==> config.mk <==
export PLATFORM = ihp-sg13g2
export DESIGN_NAME = serial_pattern_tx
export DESIGN_NICKNAME = d
export VERILOG_FILES = /design/src/rtl/serial_pattern_tx.sv
export SDC_FILE = /design/constraint.sdc
export NUM_CORES = 1
export LEC_CHECK = 0
export ABC_AREA = 1
export CORE_MARGIN = 24
export CORE_UTILIZATION = 50
export DETAILED_ROUTE_END_ITERATION = 6
export DONT_BUFFER_PORTS = 1
export PLACE_DENSITY_LB_ADDON = 0.1
export SYNTH_ARGS = -nofsm -noshare
export SYNTH_HDL_FRONTEND = slang
export SYNTH_SLANG_ARGS = --single-unit
==> constraint.sdc <==
create_clock -name clk -period 1.1 [get_ports clk]
set_input_delay 0.22 -clock clk [delete_from_list [all_inputs] [get_ports clk]]
set_output_delay 0.22 -clock clk [all_outputs]
set_load 0.05 [all_outputs]
==> src/rtl/serial_pattern_tx.sv <==
// serial_pattern_tx
// Transmit-side partner of the serial "101" Moore sequence detector.
// The block accepts a parallel word over a valid/ready handshake and sends it
// on a single line, one bit per clock, as a frame:
//   sync 1,0,1 | DATA_W payload bits MSB first | optional even parity | GUARD_BITS zeros
// The trailing zeros return a downstream detector to its reset state. The line
// idles at 0.
//
// Ports:
//   clk        - rising-edge clock
//   reset      - synchronous, active-high reset
//   tx_data    - payload word, captured when a word is accepted
//   tx_valid   - producer has a word on tx_data
//   tx_ready   - block can accept a word this cycle (IDLE and not in reset)
//   data_out   - registered serial line
//   busy       - frame in progress (any state other than IDLE)
//   frame_done - one-cycle pulse in the first IDLE cycle after a frame
module serial_pattern_tx #(
    parameter int DATA_W     = 8,
    parameter int PARITY_EN  = 1,
    parameter int GUARD_BITS = 2
) (
    input  logic              clk,
    input  logic              reset,
    input  logic [DATA_W-1:0] tx_data,
    input  logic              tx_valid,
    output logic              tx_ready,
    output logic              data_out,
    output logic              busy,
    output logic              frame_done
);

    // One counter indexes the sync, payload and guard bits, so it is sized
    // for the longest of the three.
    localparam int MAX_LEN = (DATA_W > GUARD_BITS) ? ((DATA_W > 3) ? DATA_W : 3)
                                                   : ((GUARD_BITS > 3) ? GUARD_BITS : 3);
    localparam int CNT_W   = $clog2(MAX_LEN) + 1;

    localparam logic [CNT_W-1:0] SYNC_LAST  = CNT_W'(2);
    localparam logic [CNT_W-1:0] DATA_LAST  = CNT_W'(DATA_W - 1);
    localparam logic [CNT_W-1:0] GUARD_LAST = CNT_W'(GUARD_BITS - 1);

    localparam logic [2:0] IDLE  = 3'd0;
    localparam logic [2:0] SYNC  = 3'd1;
    localparam logic [2:0] DATA  = 3'd2;
    localparam logic [2:0] PAR   = 3'd3;
    localparam logic [2:0] GUARD = 3'd4;

    logic [2:0]        state;
    logic [DATA_W-1:0] shift_reg;
    logic              parity_bit;
    logic [CNT_W-1:0]  bit_cnt;
    logic              accept;

    // Ready is purely a function of state so the producer sees it in the
    // same cycle; it is held low while reset is asserted.
    assign tx_ready = (state == IDLE) && !reset;
    assign accept   = tx_valid && tx_ready;
    assign busy     = (state != IDLE);

    // Frame sequencer. data_out is loaded with the bit that belongs to the
    // state being entered, so the state register always names the bit that is
    // currently on the line. The shift register presents the next payload bit
    // at its MSB and is shifted as each bit is sent.
    always_ff @(posedge clk) begin
        if (reset) begin
            state      <= IDLE;
            shift_reg  <= '0;
            parity_bit <= 1'b0;
            bit_cnt    <= '0;
            data_out   <= 1'b0;
            frame_done <= 1'b0;
        end else begin
            frame_done <= 1'b0;
            case (state)
                IDLE: begin
                    data_out <= 1'b0;
                    if (accept) begin
                        state      <= SYNC;
                        shift_reg  <= tx_data;
                        parity_bit <= ^tx_data;
                        bit_cnt    <= '0;
                        data_out   <= 1'b1;
                    end
                end
                SYNC: begin
                    if (bit_cnt == SYNC_LAST) begin
                        state     <= DATA;
                        bit_cnt   <= '0;
                        data_out  <= shift_reg[DATA_W-1];
                        shift_reg <= shift_reg << 1;
                    end else begin
                        // Sync bit 1 is 0, sync bit 2 is 1.
                        bit_cnt  <= bit_cnt + CNT_W'(1);
                        data_out <= (bit_cnt == CNT_W'(1));
                    end
                end
                DATA: begin
                    if (bit_cnt == DATA_LAST) begin
                        bit_cnt <= '0;
                        if (PARITY_EN != 0) begin
                            state    <= PAR;
                            data_out <= parity_bit;
                        end else begin
                            state    <= GUARD;
                            data_out <= 1'b0;
                        end
                    end else begin
                        bit_cnt   <= bit_cnt + CNT_W'(1);
                        data_out  <= shift_reg[DATA_W-1];
                        shift_reg <= shift_reg << 1;
                    end
                end
                PAR: begin
                    state    <= GUARD;
                    bit_cnt  <= '0;
                    data_out <= 1'b0;
                end
                GUARD: begin
                    data_out <= 1'b0;
                    if (bit_cnt == GUARD_LAST) begin
                        state      <= IDLE;
                        bit_cnt    <= '0;
                        frame_done <= 1'b1;
                    end else begin
                        bit_cnt <= bit_cnt + CNT_W'(1);
                    end
                end
                default: begin
                    state    <= IDLE;
                    bit_cnt  <= '0;
                    data_out <= 1'b0;
                end
            endcase
        end
    end

endmodule

==> metrics, run 1 <==
static leakage=104 nW; Initial Util=55.5%; I/O Pins=15; CP startpoint kind=flop; measured slew at the worst slew-check pin=0.236 ns; final hold vios=0; CORE AREA=0.00401 mm2; Synth Instances=158; mean post-synth cell area=14.1 um2; Seq pwr share=44.8%; reg2reg setup slack=0.08 ns; die width=115 um; first-pass GRT wire length=5.86 mm; share of post-route cells with drive strength above 1=27.9%; switching power=0.000962 W; initial antenna violation count=0; Tcrit/Tclk final=93.6%; Sw Share=34.2%; Placer Congestion=0.490; reg-to-reg startpoint=state[1]; Int Power=0.00185 W; clock slew at reported path FFs=0.05 ns; max-slew violations=0; Overall Global Routing Usage=4.09%; max frequency=972 MHz; sequential element share of the synthesized area=39.6%; area delta synth->final=12.2%; Nets=208; via/cell ratio=5.18; # DRC=0; die height=115 um; via count=1,020; Tot Pwr=0.00281 W; Inst Count DP=187; Logic pwr share=46.5%; DP Worst Slack=-0.0345 ns; max_slew headroom=90.6%; setup ws final=0.0709 ns; Hold Path End=state[0]; Final setup viols=0; flops & latches, synth=18; largest net degree at the start of global routing=11; Clock Skews=0.00773 ns; maximum vdd ir drop=12.4 mV; max-fanout violation count=0; antenna-violating nets left=0; Hold WC Path Type=in2reg; wire per inst=17.6 um; ANT cells=0; Filler Cell Count=230; CP required=0.88 ns; Layout Cells excl Fill=197; grt total ovfl=0; Num CTS Buffers=5; max-cap violations=0; port bufs=0; hold depth=1; final core area utilization=62.3%; vias in the first global route=1,013; Syn. warnings=1; worst r2r path cells=6; number of clock sinks=18; status=finished, final reports clean; Power Density=1130 mW/mm2; max FFs per register=8; First-pass DRT Iterations=4; 1st-iter DRT viols=70; Synth cell types=23; commonest non-fill, non-tap cell in the layout=nand2_1; H-tree depth=2; Tmin final=1.03 ns; Hold-fix buffers, CTS=0; Worst EP arrival=0.81 ns; num rows=16; Hold Crit Start=reset; Clock Power Share=8.7%; Synth Cell Area=0.00222 mm2; reg2reg end=data_out; final wirelength=3.46 mm; setup_tns=0 ns; num tapcells=0; CTS tree=done; Crit Path Class=reg2out; CTS root buf=buf_2; Worst-Skew Late Latency=0.20 ns; maximum fanout along the worst path=4; DIE AREA=0.0132 mm2; clk buf depth=2; crit end category=output pin; most frequent cells in the layout=nand2_1, a21oi_1, tiehi; DP HPWL=2.79 mm
## logic make-up after synthesis
group           synth area share (%)
simple gates                    35.7
compound gates                  10.5
flops                           39.6
xor+xnor                        4.57
other cells                    0.326
buf+inv                         9.22
## stage by stage
stage	hold slack, ns	cell area (um2)
4_1_cts	0.0677	2460
6_report	0.0724	2490
3_3_place_gp	0.281	2390
2_1_floorplan	0.284	2350
3_5_place_dp	0.281	2390
5_1_grt	0.0446	2490
## cell type report
class                   instances  area, um2  share of cell area (%)
clock inverters                 2       10.9                   0.436
clock buffers                   5       45.4                    1.82
tie cells                      18        131                    5.24
flip-flops and latches         18        887                    35.6
repair buffers                 19        156                    6.25
multi-input cells             116       1140                    45.9
inverters                      19        120                    4.80
## worst max path at each step
stage / slack (ns) / depth (start not counted) / end / start
after floorplan: -0.004 / 7 / data_out / state[0]
after global routing: -0.002 / 4 / tx_ready / state[2]
after global placement: -0.02 / 8 / shift_reg[1] / bit_cnt[1]
after CTS: 0.003 / 9 / shift_reg[2] / bit_cnt[1]
final: 0.07 / 4 / tx_ready / state[2]
after detailed placement: -0.03 / 8 / shift_reg[4] / bit_cnt[1]
## power groups by stage
| stage | combinational, W | clock [W] | sequential (W) |
|---|---|---|---|
| CTS | 0.00127 | 0.000254 | 0.00126 |
| global route | 0.00145 | 0.000285 | 0.00127 |
| floorplan | 0.00108 | 0 | 0.00125 |
| global placement | 0.00123 | 0 | 0.00127 |
| detailed placement | 0.00124 | 0 | 0.00127 |
| finish | 0.00131 | 0.000244 | 0.00126 |
## per-layer routing
metal   wire (um)  GRT usage, %
Metal2       1880          10.7
Metal3       1420          5.96
Metal4        154         0.258
Metal5          0             0
## timing repair
item / in CTS / in global routing
endpoints found under the setup margin: 8 / 12
setup buffers: 1 / 2
gates resized for setup: 2 / 5
hold endpoints to repair: 0 / 0
pin swaps: 1 / 2
## worst max-delay path, cell delays in order (launching register included)
cell,delay (ns)
dfrbpq_2,0.22
nor2_2,0.10
nand2_2,0.09
nor2_2,0.07
buf_4,0.14
## Yosys cell counts
cell type  count  area (um2)
nand2_1       23         167
nand2_2       15         163
dfrbpq_1      18         882
o21ai_1        3        27.2
nor2b_1        3        27.2
nor3_1         5        45.4
nor2_1        13        94.3
inv_4          2        21.8
nor3_2         2        32.7
buf_8          3        70.8
inv_1         14        76.2
nand3_1        7        63.5
xor2_1         2        29.0
inv_2          3        21.8
a21oi_1       20         181
nor2_2         4        43.5
a22oi_1        1        10.8
xnor2_1        5        72.6
nor2b_2        9         114
buf_4          1        14.5
nand2b_2       3        43.5
tiehi          1        7.26
a21oi_2        1        14.5
Note: power is estimated with default switching activity, not from simulation.
==> run 2, diff against run 1 <==
Settings changed: CELL_PAD_IN_SITES_DETAIL_PLACEMENT from default to 1, CELL_PAD_IN_SITES_GLOBAL_PLACEMENT from default to 1, CORE_UTILIZATION 50 to 37.
==> run 2 against run 1 <==
Effect of this change:
- routed wire length increased by 24%
- flip-flop and latch count unchanged
- worst hold slack improved by 0.0048 ns
- critical path type unchanged
- maximum frequency decreased by 2.0%
- critical endpoint is now busy
==> metrics, run 2 (same netlist as run 1, synthesis figures left out) <==
status=finished, final reports clean; CP startpoint kind=flop; Clock Skews=0.00629 ns; num tapcells=0; 1st-iter DRT viols=50; reg2reg end=shift_reg[7]; Worst EP arrival=0.83 ns; wire per inst=21.1 um; CTS tree=done; Buf/Inv on CP=2; first-pass GRT wire length=6.70 mm; final core area utilization=46.9%; Filler Cell Count=426; Hold Path End=bit_cnt[0]; DIE AREA=0.0158 mm2; Hold Crit Start=reset; die height=126 um; largest net degree at the start of global routing=11; CTS root buf=buf_4; final wirelength=4.28 mm; CP required=0.88 ns; H-tree depth=2; crit end category=output pin; Placer Congestion=0.486; ANT cells=0; commonest non-fill, non-tap cell in the layout=nand2_1; Tcrit/Tclk final=95.5%; via/cell ratio=5.26; DP HPWL=3.33 mm; max frequency=952 MHz; vias in the first global route=1,061; port bufs=0; most frequent cells in the layout=nand2_1, a21oi_1, buf_1; reg2reg setup slack=0.06 ns; Overall Global Routing Usage=3.94%; hold slack=0.0772 ns; Power Density=1190 mW/mm2; I/O Pins=15; static leakage=171 nW; worst r2r path cells=7; Num CTS Buffers=5; Crit Path Class=reg2out; initial antenna violation count=0; Worst-Skew Late Latency=0.19 ns; final hold vios=0; via count=1,067; max_slew headroom=89.3%; clock slew at reported path FFs=0.04 ns; max FFs per register=8; Initial Util=40.1%; max-cap violations=0; critical path's top delay family=buffers and inverters; Nets=213; reg-to-reg startpoint=state[1]; num rows=19; clk buf depth=2; # DRC=0; slowest cell on the critical path=dfrbpq_1; max-fanout violation count=0; Tmin final=1.05 ns; measured slew at the worst slew-check pin=0.269 ns; share of post-route cells with drive strength above 1=28.6%; number of clock sinks=18; First-pass DRT Iterations=4; CP max stage delay=0.26 ns; storage element area=889 um2; maximum vdd ir drop=5.98 mV; Final setup viols=0; critical path, cell by cell=inv_1 -> nand2_2 -> buf_1; CORE AREA=0.00555 mm2; max-slew violations=0; grt total ovfl=0; maximum fanout along the worst path=6; RSZ-0062 raised after global routing=yes; antenna-violating nets left=0; die width=126 um; multi-input logic area=0.00114 mm2; area delta synth->final=17.0%; Hold WC Path Type=in2reg; hold depth=1
==> run 2: area by class of cell <==
cell class                      instances  area share (%)
Tie cell                               18            5.02
Inverter                               19            4.60
Clock inverter                          2           0.418
Timing Repair Buffer                   24            8.78
Sequential cell                        18            34.1
Clock buffer                            6            3.07
Multi-Input combinational cell        116            44.0
==> run 2: worst reg2reg max path, delay by kind of cell (launching register included) <==
kind / cells / stage delay, ns
AOI/OAI and AO/OA: 1 / 0.04
buffers and inverters: 1 / 0.12
DFF: 1 / 0.24
and+or+nand+nor: 5 / 0.51
==> run 2: power breakdown <==
part / total (W) / internal [W] / switching [W]
clock: 0.000349 / 0.000183 / 0.000166
combinational: 0.00149 / 0.000690 / 0.000805
sequential: 0.00126 / 0.00117 / 0.0000921
==> run 2: worst max path at each step <==
stage              from           end  slack, ns  depth (start not counted)
2_1_floorplan  state[0]      data_out     -0.004                          7
3_3_place_gp   state[2]  shift_reg[1]       0.05                          9
3_5_place_dp   state[1]  shift_reg[7]       0.01                          7
4_1_cts        state[2]  shift_reg[3]      0.009                          9
5_1_grt        state[1]  shift_reg[7]      -0.04                          7
6_report       state[1]          busy       0.05                          3
==> run 2: per-stage QoR <==
stage / instances / setup WS (ns) / cell area [um2] / TNS (ns) / power, W
after floorplan: 175 / -0.00440 / 2350 / -0.00440 / 0.00233
after global routing: 203 / -0.0377 / 2600 / -0.187 / 0.00333
after CTS: 194 / 0.00947 / 2480 / 0 / 0.00297
after global placement: 184 / 0.0458 / 2370 / 0 / 0.00254
final: 203 / 0.0497 / 2600 / 0 / 0.00311
after detailed placement: 184 / 0.0122 / 2370 / 0 / 0.00259
==> run 2: what timing repair did <==
| item | CTS | global route |
|---|---|---|
| gates resized for setup | 2 | 12 |
| setup buffers | 2 | 9 |
| endpoints found under the setup margin | 2 | 16 |
| pin swaps | 1 | 6 |
| gates cloned | 0 | 0 |
| hold buffers | 0 | 0 |
==> run 2: metal layers <==
layer | part of all wire [%] | wire length [um] | vias to the layer above | track usage [%]
Metal5 | 0 | 0 | - | 0
Metal4 | 1.4 | 59 | 0 | 0
Metal3 | 42 | 1790 | 14 | 6.20
Metal2 | 57 | 2430 | 471 | 9.98
Metal1 | - | - | 582 | -
==> run 3, diff against run 2 <==
Settings changed: BUFFER_PORTS_ARGS from default to -buffer_cell sg13g2_buf_2, DONT_BUFFER_PORTS 1 to default.
==> run 3 against run 2 <==
Effect of this change:
- power is 1.9% higher
- global-route usage about the same
- non-clock buffer count increased by 16
- final cell count increased by 7.4%
- die area did not move
- routed wire length grew 0.89%
- first-iteration DRC count increased by 20%
- clock skew is 0.00080 ns lower
==> metrics, run 3 (same netlist as run 1, synthesis figures left out) <==
Clock Skews=0.00549 ns; antenna-violating nets left=0; initial antenna violation count=0; clock slew at reported path FFs=0.04 ns; CP startpoint kind=flop; vias in the first global route=1,204; first-pass GRT wire length=7.04 mm; grt total ovfl=0; maximum fanout along the worst path=5; CORE AREA=0.00555 mm2; Crit Path Class=reg2reg; H-tree depth=2; Tcrit/Tclk final=94.5%; Initial Util=40.1%; Hold WC Path Type=in2reg; largest net degree at the start of global routing=9; Worst EP arrival=1.11 ns; port bufs=14; CTS root buf=buf_4; ANT cells=0; # DRC=0; crit end category=flop; final wirelength=4.32 mm; RSZ-0062 raised after global routing=yes; 1st-iter DRT viols=60; area delta synth->final=24.4%; maximum vdd ir drop=9.84 mV; Tot Pwr=0.00317 W; Power Density=1140 mW/mm2; setup_tns=0 ns; reg-to-reg startpoint=state[0]; grt Metal2 use=9.71%; max FFs per register=8; Num CTS Buffers=5; max-slew violations=0; via count=1,090; I/O Pins=15; max_slew headroom=91.5%; Nets=229; static leakage=166 nW; number of clock sinks=18; Overall Global Routing Usage=3.97%; status=finished, final reports clean; grt Metal3 use=6.52%; multi-input logic area=0.00116 mm2; measured slew at the worst slew-check pin=0.213 ns; Filler Cell Count=418; DIE AREA=0.0158 mm2; commonest non-fill, non-tap cell in the layout=buf_2; Final setup viols=0; final hold vios=0; die width=126 um; CP startpoint=state[0]; share of post-route cells with drive strength above 1=37.6%; Placer Congestion=0.485; CTS tree=done; Hold Crit Start=tx_data[0]; via/cell ratio=5.00; clk buf depth=2; max frequency=962 MHz; wire per inst=19.8 um; most frequent cells in the layout=buf_2, a21oi_1, nand2_1; layer with the highest usage=Metal2; die height=126 um; CP required=1.17 ns; Worst-Skew Late Latency=0.19 ns; max-fanout violation count=0; First-pass DRT Iterations=4; GR Util Metal4=0%; DP HPWL=3.40 mm; num tapcells=0; storage element area=891 um2; Tmin final=1.04 ns; max-cap violations=0; num rows=19
## run 3: final cells by class
type                       count  area share, %
timing repair buffer          40           13.8
inverter                      19           4.33
clock inverter                 2          0.393
multi-input combinational    116           41.9
clock buffer                   5           2.62
tie                           18           4.72
sequential                    18           32.2
## run 3: worst paths after layout
kind,to,slack [ns],depth (start not counted)
hold / removal,shift_reg[0],0.28,5
setup / recovery,shift_reg[7],0.06,9
setup reg to reg,shift_reg[7],0.06,9
hold reg to reg,parity_bit,0.31,2
## run 3: critical path, cell delays in order, from the launching register on
cell,delay (ns)
dfrbpq_2,0.22
inv_2,0.04
nor3_2,0.17
buf_2,0.14
nand2_2,0.06
nand2_2,0.04
nor3_2,0.04
buf_2,0.09
nand2_1,0.04
nor2b_2,0.09
## run 3: timing repair
item                                    4_1_cts  5_1_grt
endpoints found under the setup margin        8       15
hold buffers                                  0        0
endpoints found under the hold margin         0        0
resized for setup                             1       20
pin swaps                                     2        1
setup buffers                                 4        4
## run 3: stage by stage
stage	hold WS [ns]	std cells	utilization (%)	instance area (um2)	worst slack [ns]
after detailed placement	0.309	203	45.6	2530	-0.0568
after global placement	0.298	203	45.6	2530	-0.0168
after global routing	0.281	218	49.9	2770	-0.0339
final	0.281	218	49.9	2770	0.0603
after CTS	0.277	214	47.9	2660	0.00865
after floorplan	0.284	175	-	2350	-0.00440
## run 3: metal layers
metal	vias to the layer above	routed length, um
Metal5	-	0
Metal4	0	47
Metal3	8	1880
Metal2	473	2390
Metal1	609	-
## run 3: where the power goes
group          switching [W]  internal [W]
combinational       0.000823      0.000751
clock               0.000163      0.000173
sequential         0.0000789       0.00118
